--- src/rtl/ili9488_byte_sequencer.sv ---
// ili9488_byte_sequencer: FIFO-buffered command/data byte pacer feeding the ILI9488 SPI serialiser.
// Define SEQ_DELAY_EN to make kind-10 entries timed delays instead of discarded entries.
module ili9488_byte_sequencer #(
  parameter int DEPTH       = 4,
  parameter int BYTE_CYCLES = 9,
  parameter int GAP_CYCLES  = 2,
  parameter int DELAY_UNIT  = 1000
) (
  input  logic                       clk_in,
  input  logic                       rst_in,
  input  logic                       in_valid,
  output logic                       in_ready,
  input  logic [1:0]                 in_kind,
  input  logic [7:0]                 in_byte,
  output logic [$clog2(DEPTH+1)-1:0] fifo_level,
  output logic                       busy_out,
  output logic                       send_data_out,
  output logic [7:0]                 data_byte_out,
  output logic                       dc_out
);
  localparam int LW = $clog2(DEPTH + 1);
  localparam int PW = $clog2(DEPTH);
  localparam int M1 = BYTE_CYCLES > GAP_CYCLES ? BYTE_CYCLES : GAP_CYCLES;
  localparam int M2 = M1 > 256 * DELAY_UNIT ? M1 : 256 * DELAY_UNIT;
  localparam int CW = $clog2(M2 + 1);
`ifdef SEQ_DELAY_EN
  typedef enum logic [1:0] {IDLE, SEND, GAP, DELAY} state_t;
`else
  typedef enum logic [1:0] {IDLE, SEND, GAP} state_t;
`endif
  logic [9:0]    r_mem [DEPTH];
  logic [PW-1:0] r_wr, r_rd;
  logic          r_full;
  logic [CW-1:0] r_cnt, w_cnt;
  state_t        r_state, w_state;
  logic          w_push, w_pop, w_send, w_dc;
  logic [7:0]    w_byte;
  logic [9:0]    w_head;
  logic [LW-1:0] w_level;
  assign in_ready = !r_full;
  assign w_push   = in_valid && !r_full;
  assign w_pop    = r_state == IDLE && fifo_level != '0;
  assign w_head   = r_mem[r_rd];
  assign w_level  = fifo_level + LW'(w_push) - LW'(w_pop);
  assign busy_out = r_state != IDLE || fifo_level != '0;
  always_comb begin
    w_state = r_state;
    w_cnt   = r_cnt;
    w_send  = send_data_out;
    w_byte  = data_byte_out;
    w_dc    = dc_out;
    case (r_state)
      IDLE: if (w_pop) begin
        if (!w_head[9]) begin
          w_state = SEND;
          w_cnt   = CW'(BYTE_CYCLES - 1);
          w_send  = 1'b1;
          w_byte  = w_head[7:0];
          w_dc    = w_head[8];
        end
`ifdef SEQ_DELAY_EN
        else if (!w_head[8]) begin
          w_state = DELAY;
          w_cnt   = w_head[7:0] == '0 ? '0 : CW'(w_head[7:0]) * CW'(DELAY_UNIT) - CW'(1);
        end
`endif
        else begin
          w_state = GAP;
          w_cnt   = CW'(GAP_CYCLES - 1);
        end
      end
      SEND: begin
        w_state = r_cnt == '0 ? GAP : SEND;
        w_cnt   = r_cnt == '0 ? CW'(GAP_CYCLES - 1) : r_cnt - CW'(1);
        w_send  = r_cnt != '0;
      end
      GAP: begin
        w_state = r_cnt == '0 ? IDLE : GAP;
        w_cnt   = r_cnt == '0 ? r_cnt : r_cnt - CW'(1);
      end
`ifdef SEQ_DELAY_EN
      DELAY: begin
        w_state = r_cnt == '0 ? GAP : DELAY;
        w_cnt   = r_cnt == '0 ? CW'(GAP_CYCLES - 1) : r_cnt - CW'(1);
      end
`endif
      default: w_state = IDLE;
    endcase
  end
  always_ff @(posedge clk_in) begin
    if (rst_in) begin
      r_state       <= IDLE;
      r_cnt         <= '0;
      send_data_out <= 1'b0;
      data_byte_out <= 8'h00;
      dc_out        <= 1'b0;
      r_wr          <= '0;
      r_rd          <= '0;
      fifo_level    <= '0;
      r_full        <= 1'b0;
    end else begin
      r_state       <= w_state;
      r_cnt         <= w_cnt;
      send_data_out <= w_send;
      data_byte_out <= w_byte;
      dc_out        <= w_dc;
      r_wr          <= r_wr + PW'(w_push);
      r_rd          <= r_rd + PW'(w_pop);
      fifo_level    <= w_level;
      r_full        <= w_level == LW'(DEPTH);
    end
  end
  always_ff @(posedge clk_in) begin
    if (w_push) r_mem[r_wr] <= {in_kind, in_byte};
  end
endmodule
--- config.mk ---
export PLATFORM = asap7
export DESIGN_NAME = ili9488_byte_sequencer
export DESIGN_NICKNAME = d
export VERILOG_FILES = /design/src/rtl/ili9488_byte_sequencer.sv
export SDC_FILE = /design/constraint.sdc
export NUM_CORES = 1
export LEC_CHECK = 0
export BUFFER_PORTS_ARGS = -buffer_cell BUFx2_ASAP7_75t_R
export CORE_MARGIN = 1.5
export CORE_UTILIZATION = 35
export CORNER = WC
export CTS_CLUSTER_DIAMETER = 15
export DETAILED_ROUTE_END_ITERATION = 8
export MAX_ROUTING_LAYER = M5
export PLACE_DENSITY_LB_ADDON = 0.15
export SYNTH_ARGS = -nofsm -noshare
export SYNTH_HDL_FRONTEND = slang
export SYNTH_SLANG_ARGS = --single-unit
--- constraint.sdc ---
# times in ps, capacitances in fF
create_clock -name clk_in -period 631 [get_ports clk_in]
set_input_delay 63.1 -clock clk_in [delete_from_list [all_inputs] [get_ports clk_in]]
set_output_delay 63.1 -clock clk_in [all_outputs]
set_load 2 [all_outputs]
# Yosys cells after proc, flatten, opt, wreduce, memory -nomap -nowiden
# Memories as Yosys holds them, arrays and structs flattened. A register that Yosys moved wholly into a read port is not among the register bits.
# Index checks and enable logic that the tools add are counted.
# totals
regBits	38
ramBits	40
inputBits	13
output_inout_bits	15
elab_cells	52
n_memories	1
# memory_table
name	depth	word_bits	read_ports	rd_clocked_by_memory_dff	write_ports	line	text
r_mem	4	10	1	1	1	31	logic [9:0] r_mem [DEPTH];
# op_classes
addsub	5
n_eq_ne	6
muxes	16
bitwise	1
n_reduce_logical	14
# ops
operator	count
2-to-1 mux 18 bit	3
one-hot mux 18 bit (3 select lines)	1
logical NOT 18 bit	1
nonzero test 18 bit	1
subtractor 18 x 1 -> 18 bit (second input constant)	1
2-to-1 mux 2 bit	5
AND reduction 3 bit	3
!= test 2 bit (second input constant)	3
one-hot mux 2 bit (3 select lines)	1
nonzero test 3 bit	2
adder 2 x 1 -> 2 bit	2
2-to-1 mux 1 bit	4
2-to-1 mux 4 bit	1
nonzero test 2 bit	2
adder 3 x 1 -> 3 bit	1
equality test 3 bit (second input constant)	1
subtractor 3 x 1 -> 3 bit	1
equality test 2 x 1 -> 1 bit (second input constant)	1
equality test 2 bit (second input constant)	1
logical AND 1 bit	2
logical NOT 2 bit	1
one-hot mux 1 bit (2 select lines)	1
logical NOT 1 bit	1
logical OR 1 bit	1
NOT 1 bit	1

# Longest topological paths before layout
# Gate-level depths: netlist of the first run.
# depth
ltp_word	5
ltp_mapped	10
mapped_depth_nobuf	9

# Worst setup path before layout of the first run
# OpenSTA, ideal clock, no wires.
# synth_timing
kind	register -> register
from	register fifo_level[1]
to	register r_full
setup_time_ps	30.0
arrival_time_ps	464.4
required_time_ps	601.0
setup_slack_ps	136.6
stages_incl_launch_ff	10
path_buffers	0
period_less_slack_ps	494.4
cell_sequence	DFFHQNx1 -> NAND3x1 -> NAND2x1 -> XNOR2x2 -> NOR2x1 -> FAx1 -> XNOR2x2 -> XNOR2x2 -> AND2x2 -> AND3x1
# synth_between
elab_chain_cells	4
word_cells_on_any_way	5
classes_between	2 x add/sub; 1 x eq/ne; 2 x reduce/logical
# synth_lines
element	line	text
start: declaration	15	output logic [$clog2(DEPTH+1)-1:0] fifo_level,
start signal: assignment	109	fifo_level <= w_level;
parallel branches: the longest is 2 deep, another holds adder 3 x 1 -> 3 bit	-	
subtractor 3 x 1 -> 3 bit *	44	assign w_level = fifo_level + LW'(w_push) - LW'(w_pop);
equality test 3 bit *	110	r_full <= w_level == LW'(DEPTH);
end signal: assignment	110	
end: declaration	33	logic r_full;
# Every way passes the cells marked *.
# A chain may end at the register's enable or synchronous reset.

# Worst setup path after layout of the first run
# layout_timing
from	register r_cnt[0]
to	register r_cnt[13]
# layout_between
elab_chain_cells	3
word_cells_on_any_way	7
classes_between	1 x add/sub; 1 x eq/ne; 3 x mux; 2 x reduce/logical
# layout_lines
element	line	text
start: declaration	34	logic [CW-1:0] r_cnt, w_cnt;
start signal: assignment	103	r_cnt <= w_cnt;
subtractor 18 x 1 -> 18 bit or logical NOT 18 bit (tied branches)	74, 79	
2-to-1 mux 18 bit (tied with other cells)	79	w_cnt = r_cnt == '0 ? r_cnt : r_cnt - CW'(1);
one-hot mux 18 bit (3 select lines) or AND reduction 3 bit (tied branches)	-	
# Several ways; a longest one is shown, not always the timed one. The select of a mux whose other input is x is not followed.

==> results by group, run 1 <==
Run status
  • Outcome: finished, final reports clean

Finish
  • Area Growth Syn to Fin: 10.32%
  • Layout cell share with drive strength beyond 1: 0.2772
  • Final std cells w/o fill: 561
  • Post-layout util: 0.3927
  • Final-stage net count: 478
  • N_diodes: 0

Timing
  • Final hold violations: 0
  • Slew Viols, Final: 0
  • Worst slew pin tran: around 240 ps
  • Max Fclk: 1871 MHz
  • Final period util: 0.8468
  • Clock skew: 6.478 ps
  • Tmin final: roughly 530 ps
  • Final setup fails: 0
  • Unrepaired setup endpoints after global routing: no
  • Slew HR: 0.2556
  • Setup TNS: 0 ps

GRT
  • Vias in the first global route: between 3000 and 4000
  • Pin count of the biggest net entering global routing: 38
  • Grt ovf: 0
  • GRT Total Usage: 0.06473
  • First-pass GRT wire length: around 1.6 mm

CTS
  • Clock Latency Late Sink: 93 ps
  • CTS clk-pin slew, worst paths: about 37 ps
  • CTS buffer count: 9
  • H-tree levels: 3
  • Cell at the root of the clock tree: BUFx4
  • Max Root-Sink Buffers: 2
  • CTS Sinks: between 70 and 80
  • CTS tree: built

Synth
  • Total of warnings raised by yosys: 1
  • Syn Nets: around 450
  • Netlist area before placement: between 50 and 60 um^2
  • Mean Syn Cell Area: roughly 0.13 um^2
  • Sequential area share after synthesis: 0.4106
  • Top FF cell, synth: DFFHQNx1
  • Async set or reset register ratio after synthesis: 0
  • Netlist cell types: 35
  • Syn Inst Count: about 440
  • Synth Register Bits: just under 80

Pwr
  • Static Leak: around 670 nW
  • Logic pwr share: 0.481
  • Seq pwr share: 0.381
  • Pint: roughly 0.40 mW
  • Net load switching power: ~0.22 mW
  • Max VDD drop: ~0.0021 V
  • Clock network power share: 0.137
  • Sw frac: 0.3556
  • Pwr/cell area: roughly 10000 mW/mm^2

Floorplan
  • Initial core utilization: 0.3560
  • Die X: between 15 and 20 um
  • Die height: around 16 um
  • Die area: around 240 um^2
  • Core region area: between 150 and 200 um^2
  • # IOs: 28
  • FP Rows: 46

Detailed routing
  • DR iter-0 viols: 73
  • Via count: ~3500
  • Via density: approximately 6.3
  • WL final: roughly 960 um
  • Detail Route Antenna Nets: 0
  • DRC: 0
  • First-pass iteration count of the detailed router: 2
  • Wire length per cell: roughly 1.7 um

Worst hold path
  • Worst hold path class: in2reg

Placement
  • Dpl hpwl: 641.6 um
  • Number of port buffers: 27
  • Routability Congestion: about 0.57
  • Placed Instances: around 530

Setup path
  • CP required: 701 ps
  • Worst endpoint data arrival time: just over 600 ps
  • Crit start category: flop
  • Crit path max fanout: 8
  • Kind of critical path: reg2reg
  • CP endpoint kind: flop

Job
  • Maximum Capacitance Violations: 0
registers in the layout, indices dropped and copies added, names as in the netlist:
| name | cells |
|---|---|
| r_wr | 2 |
| r_cnt | 18 |
| r_rd | 2 |
| send_data_out | 1 |
| fifo_level | 3 |
| data_byte_out | 8 |
| r_full | 1 |
| r_state | 2 |
| dc_out | 1 |
| r_mem | 40 |
path summary, 6_finish.rpt:
kind,start,end,depth (start not counted),slack [ps]
worst max register to register,r_cnt[0]$_SDFFE_PP0P_,r_cnt[13]$_SDFFE_PP0P_,6,97
worst min-delay path,rst_in,fifo_level[1]$_SDFF_PP0_,3,25
worst min register to register,data_byte_out[1]$_SDFFE_PP0P_,data_byte_out[1]$_SDFFE_PP0P_,2,97
worst max-delay path,r_cnt[0]$_SDFFE_PP0P_,r_cnt[13]$_SDFFE_PP0P_,6,97
Yosys cell counts, types with 2 or more instances:
cell / number / area share
DFFHQNx1: 78 / 0.41
AO21x1: 51 / 0.081
NOR2x1: 49 / 0.077
INVx1: 48 / 0.038
NAND2x1: 43 / 0.068
OA211x2: 22 / 0.046
BUFx2: 21 / 0.028
AND3x1: 18 / 0.028
OR3x1: 17 / 0.027
AND2x2: 13 / 0.021
AND4x1: 10 / 0.018
AOI21x1: 9 / 0.019
OA21x2: 7 / 0.013
XNOR2x2: 7 / 0.020
AND4x2: 5 / 0.011
BUFx6f: 4 / 0.011
BUFx3: 3 / 0.0047
OAI21x1: 3 / 0.0063
OR2x2: 3 / 0.0047
OR4x1: 3 / 0.0055
AO31x2: 2 / 0.0084
AO32x1: 2 / 0.0042
AOI211x1: 2 / 0.0063
NAND3x1: 2 / 0.0058
OA31x2: 2 / 0.0079
XOR2x2: 2 / 0.0058
cell usage in the layout, fill, tap and decap left out, drive strengths merged, types with 3 or more instances in the layout:
master / count
INV: 52
OR4: 3
AND3: 18
OA211: 22
DFFHQN: 78
OAI21: 3
BUF: 59
OA21: 7
AO21: 51
AOI21: 9
NAND2: 43
AND4: 15
OR3: 17
AND2: 13
XNOR2: 7
NOR2: 49
OR2: 4
power by group through the flow:
stage               Combinational (mW)  Clock [mW]  Sequential, mW
floorplan                        0.280           0           0.233
global placement                 0.296           0           0.240
detailed placement               0.296           0           0.241
CTS                              0.298      0.0869           0.236
global route                     0.315      0.0902           0.239
finish                           0.297      0.0849           0.235
critical path: stages, from the launching register on:
cell and delay (ps):
DFFHQNx1 119, AND4x2 77, AND4x1 91, AOI221x1 92
BUFx2 72, AO21x1 41, AOI21x1 18
per-stage QoR:
step / hold slack, ps / setup slack (ps) / power [mW] / area [um^2]
6_report: 25.38 / 96.65 / 0.6177 / 61.10
5_1_grt: 19.98 / 74.57 / 0.6441 / 61.10
4_1_cts: 0.002706 / 98.67 / 0.6205 / 60.45
3_5_place_dp: 96.66 / 102.8 / 0.5371 / 58.26
3_3_place_gp: 97.18 / 112.0 / 0.5368 / 58.26
2_1_floorplan: 75.83 / 136.6 / 0.5123 / 55.39
kinds of logic (layout without fill, tap and decap cells):
group,after synthesis,count (layout),share of synthesized area
xor+xnor,9,9,0.02606
compound gates,104,104,0.2053
buf+inv,77,111,0.08186
flops,78,78,0.4106
fa+ha+maj,1,1,0.003685
simple gates,166,166,0.2724
repair_timing:
item / CTS / global route
setup buffers: 0 / 0
gates resized for setup: 0 / 0
hold buffers: 2 / 9
hold endpoints to repair: 3 / 31
cell type report:
type,count,area [um^2]
Clock inverter,3,0.2479
Inverter,49,2.158
Timing Repair Buffer,46,3.353
Tap cell,92,2.683
Fill cell,766,94.49
Clock buffer,13,1.793
Multi-Input combinational cell,280,28.11
Sequential cell,78,22.76
metal layers:
layer | wire length, um | track usage
M7 | 0 | -
M6 | 0 | -
M5 | 32 | 0.01992
M4 | 39 | 0.01347
M3 | 466 | 0.1014
M2 | 417 | 0.1071
(Power assumes the default switching activity.)
==> inputs of run 2 (changes only) <==
clock period = 490 ps   (was 631 ps; I/O delays follow)
==> results by group, run 2 (synthesis gave the netlist of run 1 again) <==
GRT
  • Pin count of the biggest net entering global routing: 30 (-21%)
  • Vias in the first global route: 3353 (+1.5%)
  • First-pass GRT wire length: 1.590 mm (+1.9%)
  • Grt ovf: 0 (unchanged)
  • GRT Total Usage: 0.06591 (+0.001184)

Detailed routing
  • Detail Route Antenna Nets: 0 (unchanged)
  • DR iter-0 viols: 74 (+1.4%)
  • Wire length per cell: 1.713 um (+0.54%)
  • First-pass iteration count of the detailed router: 3 (+1)
  • Via density: 6.259 (about the same)
  • Via count: 3580 (+1.9%)
  • DRC: 0 (unchanged)
  • WL final: 980 um (+2.5%)

Pwr
  • Pint: 0.5305 mW (+34%)
  • Tot Pwr: 0.8143 mW (+32%)
  • Seq pwr share: 0.363 (-0.018)
  • Max VDD drop: 0.002351 V (+12%)
  • Clock network power share: 0.144 (+0.007)
  • Sw frac: 0.3477 (-0.007945)
  • Logic pwr share: 0.493 (+0.012)
  • Static Leak: 691.4 nW (+3.5%)
  • Net load switching power: 0.2831 mW (+29%)
  • Pwr/cell area: 13070 mW/mm^2 (+29%)

Timing
  • Slew Viols, Final: 0 (unchanged)
  • Unrepaired setup endpoints after global routing: no
  • Tmin final: 468.4 ps (-65.95 ps)
  • Worst slew pin tran: 183.9 ps (-54.33 ps)
  • Max Fclk: 2135 MHz (+14%)
  • Slew HR: 0.4254 (+0.1698)
  • Final period util: 0.9559 (+0.1091)
  • Final setup fails: 0 (unchanged)
  • Setup slack after layout: 21.60 ps (-75.05 ps)
  • Setup TNS: 0 ps (unchanged)
  • Final hold violations: 0 (unchanged)
  • Clock skew: 6.924 ps (+0.4460 ps)

Floorplan
  • Core region area: 155.6 um^2 (unchanged)
  • Die area: 242.7 um^2 (unchanged)
  • Initial core utilization: 0.3560 (unchanged)
  • # IOs: 28 (unchanged)
  • FP Rows: 46 (unchanged)
  • Die height: 15.58 um (unchanged)
  • Die X: 15.58 um (unchanged)

Finish
  • Most common cell after layout, fill and taps aside: DFFHQNx1
  • Top Registers: r_mem (40), r_cnt (18), data_byte_out (8)
  • Largest Register: r_mem
  • Layout cell share with drive strength beyond 1: 0.2938 (+0.01656)
  • Final-stage net count: 490 (+2.5%)
  • Commonest cells after routing, fill and taps aside: DFFHQNx1, BUFx2, AO21x1, NOR2x1, INVx1
  • Area Growth Syn to Fin: 12.45%
  • N_diodes: 0 (unchanged)
  • Design area: 62.29 um^2 (+1.9%)
  • Flip-flop count of the largest register after layout: 40 (unchanged)

Placement
  • Number of port buffers: 27 (unchanged)
  • Routability Congestion: 0.5652 (-1.4%)
  • DP Worst Slack: 21.18 ps (-81.63 ps)
  • Dpl hpwl: 679.1 um (+5.8%)
  • Post-Place Cell Area: 59.28 um^2 (+1.8%)

CTS
  • CTS tree: built
  • CTS clk-pin slew, worst paths: 36 ps (about the same)
  • Clock Latency Late Sink: 94 ps (about the same)
  • Post-CTS Setup Bufs: 0 (unchanged)
  • H-tree levels: 3 (unchanged)
  • CTS buffer count: 9 (unchanged)
  • CTS Sinks: 78 (unchanged)
  • Max Root-Sink Buffers: 2 (unchanged)
  • Cell at the root of the clock tree: BUFx4

Setup path
  • Crit-path slowest cell: DFFHQNx1
  • Worst endpoint data arrival time: 545 ps (-59 ps)
  • CP max stage delay: 90 ps (-29 ps)
  • CP cell instances: NAND3x1 -> NAND2x1 -> XNOR2x2 -> NOR2x1 -> FAx1 -> XNOR2x2 -> XNOR2x2 -> AND2x2 -> AND3x1
  • CP required: 567 ps (-134 ps)
  • CP most frequent cell: XNOR2x2
  • CP Buf/Inv Count: 0 (-1)
  • Crit start category: flop
  • CP delay by family, top: simple AND/OR/NAND/NOR gates
  • Kind of critical path: reg2reg
  • CP endpoint kind: flop
  • Crit path max fanout: 3 (-5)

Run status
  • Outcome: finished, final reports clean

Worst hold path
  • Worst hold path class: in2reg

Job
  • Maximum Capacitance Violations: 0 (unchanged)
## run 2: changes by cell type in the layout (fill, tap and decap cells not counted)
cell and delta:
INVx5 -1, BUFx10 +2, BUFx2 +10, BUFx6f +2
INVx3 -2
## run 2: final cells by class
type	count	area [um^2]
tap	92	2.683
timing repair buffer	58	4.374
fill	773	93.31
clock buffer	15	2.202
multi-input combinational	280	28.11
inverter	49	2.158
sequential	78	22.76
## run 2: power by group through the flow
stage / Sequential, mW / Combinational (mW) / Clock (mW)
CTS: 0.296 / 0.404 / 0.120
global placement: 0.302 / 0.399 / 0
floorplan: 0.299 / 0.360 / 0
global route: 0.300 / 0.424 / 0.125
finish: 0.296 / 0.401 / 0.117
detailed placement: 0.303 / 0.401 / 0
## run 2: tightest hold or removal path, cell delays in order
cell and delay [ps]:
BUFx2 19, BUFx2 40, NOR2x1 21
## run 2: per-stage QoR
| stage | instances | hold slack [ps] | utilization |
|---|---|---|---|
| 6_report | 572 | 14.45 | 0.4003 |
| 5_1_grt | 572 | 6.112 | 0.4003 |
| 4_1_cts | 572 | 8.739 | 0.4003 |
| 2_1_floorplan | 435 | 61.73 | - |
| 3_5_place_dp | 546 | 94.27 | 0.3810 |
| 3_3_place_gp | 546 | 94.07 | 0.3810 |
## run 2: worst paths after layout
| kind | to | from | cells past startpoint | slack (ps) |
|---|---|---|---|---|
| max | r_full$_SDFF_PP0_ | fifo_level[0]$_SDFF_PP0_ | 9 | 22 |
| min | fifo_level[1]$_SDFF_PP0_ | rst_in | 3 | 14 |
| max reg2reg | r_full$_SDFF_PP0_ | fifo_level[0]$_SDFF_PP0_ | 9 | 22 |
| min reg2reg | data_byte_out[6]$_SDFFE_PP0P_ | data_byte_out[6]$_SDFFE_PP0P_ | 2 | 97 |
## run 2: routing by layer
layer / part of all wire / wire [um] / up-vias / global-route usage
M7: 0 / 0 / - / -
M6: 0 / 0 / 0 / -
M5: 0.031 / 30 / 0 / 0.01992
M4: 0.037 / 36 / 29 / 0.01379
M3: 0.50 / 487 / 93 / 0.1022
M2: 0.43 / 425 / 1925 / 0.1107
M1: - / - / 1533 / -
## run 2: what timing repair did
item,in CTS,in global routing
hold buffers,11,0
resized for setup,0,0
hold endpoints to repair,43,0
==> inputs of run 3 (changes only) <==
CORE_UTILIZATION = 55   (was 35)
==> results by group, run 3 (synthesis gave the netlist of run 1 again) <==
Timing
  • Worst slew pin tran: 233.4 ps (+49.48 ps)
  • Slew Viols, Final: 0 (unchanged)
  • Slew HR: 0.2708 (-0.1546)
  • Final setup fails: 0 (unchanged)
  • Final hold violations: 0 (unchanged)
  • Setup TNS: 0 ps (unchanged)
  • Tmin final: 470.5 ps (+2.132 ps)
  • Max Fclk: 2125 MHz (-0.45%)
  • Final period util: 0.9603 (+0.004350)
  • Clock skew: 9.824 ps (+2.901 ps)
  • Unrepaired setup endpoints after global routing: no

Pwr
  • Static Leak: 675.2 nW (-2.3%)
  • Pwr/cell area: 12610 mW/mm^2 (-3.6%)
  • Seq pwr share: 0.380 (+0.017)
  • Tot Pwr: 0.7735 mW (-5.0%)
  • Net load switching power: 0.2821 mW (-0.36%)
  • Logic pwr share: 0.513 (+0.020)
  • Sw frac: 0.3647 (+0.01703)
  • Pint: 0.4908 mW (-7.5%)
  • Max VDD drop: 0.003756 V (+60%)
  • Clock network power share: 0.107 (-0.037)

Detailed routing
  • DR iter-0 viols: 109 (+47%)
  • Via density: 6.502 (+3.9%)
  • Detail Route Antenna Nets: 0 (unchanged)
  • DRC: 0 (unchanged)
  • First-pass iteration count of the detailed router: 3 (unchanged)
  • Wire length per cell: 1.563 um (-8.8%)
  • Via count: 3641 (+1.7%)
  • WL final: 875 um (-11%)

Finish
  • Top Registers: r_mem (40), r_cnt (18), data_byte_out (8)
  • Commonest cells after routing, fill and taps aside: DFFHQNx1, BUFx2, AO21x1, NOR2x1, INVx1
  • Fillers: 556 (-28%)
  • Design area: 61.37 um^2 (-1.5%)
  • Flip-flop count of the largest register after layout: 40 (unchanged)
  • Layout cell share with drive strength beyond 1: 0.3074 (+0.01363)
  • Final std cells w/o fill: 560 (-2.1%)
  • Most common cell after layout, fill and taps aside: DFFHQNx1
  • N_diodes: 0 (unchanged)
  • Largest Register: r_mem
  • Area Growth Syn to Fin: 10.79%
  • Final-stage net count: 498 (+1.6%)

Setup path
  • Reg2reg end: r_full$_SDFF_PP0_
  • Worst r2r src: fifo_level[0]$_SDFF_PP0_
  • Critical path origin: fifo_level[0]$_SDFF_PP0_
  • R2R depth: 9 (unchanged)
  • Kind of critical path: reg2reg
  • CP endpoint kind: flop
  • CP required: 573 ps (+6 ps)
  • R2r setup slk: 19 ps (-2 ps)
  • Critical Path End: r_full$_SDFF_PP0_
  • Worst endpoint data arrival time: 554 ps (+8 ps)
  • Crit start category: flop
  • Crit path max fanout: 3 (unchanged)

CTS
  • H-tree levels: 3 (unchanged)
  • CTS Sinks: 78 (unchanged)
  • CTS tree: built
  • Cell at the root of the clock tree: BUFx2
  • CTS clk-pin slew, worst paths: 59 ps (+23 ps)
  • Max Root-Sink Buffers: 2 (unchanged)
  • CTS buffer count: 9 (unchanged)
  • Clock Latency Late Sink: 98 ps (+4 ps)
  • Post-CTS Setup Bufs: 0 (unchanged)

Floorplan
  • Die X: 13.04 um (-16%)
  • Initial core utilization: 0.5704 (+0.2144)
  • Core region area: 97.10 um^2 (-38%)
  • FP Rows: 36 (-22%)
  • Die height: 13.04 um (-16%)
  • # IOs: 28 (unchanged)
  • Die area: 169.9 um^2 (-30%)

GRT
  • First-pass GRT wire length: 1.499 mm (-5.7%)
  • GRT Total Usage: 0.08725 (+0.02134)
  • Grt ovf: 0 (unchanged)
  • Vias in the first global route: 3437 (+2.5%)
  • Pin count of the biggest net entering global routing: 37 (+23%)

Worst hold path
  • Worst hold path class: in2reg

Placement
  • Routability Congestion: 0.5772 (+2.1%)
  • Number of port buffers: 27 (unchanged)
  • Dpl hpwl: 606.2 um (-11%)
  • Post-Place Cell Area: 58.41 um^2 (-1.5%)
  • Placed Instances: 524 (-4.0%)

Job
  • Maximum Capacitance Violations: 0 (unchanged)

Run status
  • Outcome: finished, final reports clean
-- run 3: changes by cell type in the layout (fill, tap and decap cells not counted), moves of 2 or more --
cell    delta
INVx5      +2
INVx3      +2
BUFx6f     -2
BUFx4      -9
BUFx4f     -2
BUFx2     +19
-- run 3: through the flow --
step / setup slack, ps / hold slack (ps) / utilization
global route: 2.928 / 0.7747 / 0.6320
finish: 19.47 / 8.964 / 0.6320
floorplan: -0.07291 / 61.73 / -
global placement: 27.86 / 93.93 / 0.6015
detailed placement: 18.70 / 93.64 / 0.6015
CTS: 9.906 / 0.1662 / 0.6258
-- run 3: how the worst min path moves through the flow --
stage / from / to / cells past startpoint
after floorplan: in_byte[0] / r_mem[0][0]$_DFFE_PP_ / 1
after global placement: in_byte[2] / r_mem[0][2]$_DFFE_PP_ / 2
final: in_kind[1] / r_mem[2][9]$_DFFE_PP_ / 3
after detailed placement: rst_in / fifo_level[1]$_SDFF_PP0_ / 2
after global routing: in_kind[0] / r_mem[0][8]$_DFFE_PP_ / 3
after CTS: in_byte[5] / r_mem[0][5]$_DFFE_PP_ / 3
-- run 3: what timing repair did --
action / CTS / global route
endpoints found under the hold margin: 44 / 23
hold buffers: 13 / 8
endpoints found under the setup margin: 0 / 2
resized for setup: 0 / 1
-- run 3: worst max-delay path, stage by stage, from the launching register on --
cell and delay, ps:
DFFHQNx1 98, NAND3x1 46, NAND2x1 29, XNOR2x2 52
NOR2x1 22, FAx1 38, XNOR2x2 63, XNOR2x2 42
AND2x2 30, AND3x1 37
-- run 3: power groups by stage --
stage | combinational [mW] | clock (mW) | sequential, mW
floorplan | 0.360 | 0 | 0.299
global placement | 0.390 | 0 | 0.301
detailed placement | 0.393 | 0 | 0.301
CTS | 0.396 | 0.0847 | 0.295
global route | 0.420 | 0.0900 | 0.299
finish | 0.397 | 0.0828 | 0.294
-- run 3: area by class of cell --
type,count,area [um^2],area share
clock buffers,11,1.064,0.01734
flip-flops and latches,78,22.76,0.3709
inverters,49,2.158,0.03516
repair buffers,66,4.811,0.07840
well taps,72,2.100,0.03421
multi-input cells,280,28.12,0.4583
clock inverters,4,0.3499,0.005702
-- run 3: metal layers --
metal	track usage	vias up	wire length, um
M1	-	1549	-
M2	0.1661	1940	396
M3	0.1241	124	382
M4	0.01493	28	66
M5	0.02315	0	29
M6	-	0	0
M7	-	-	0
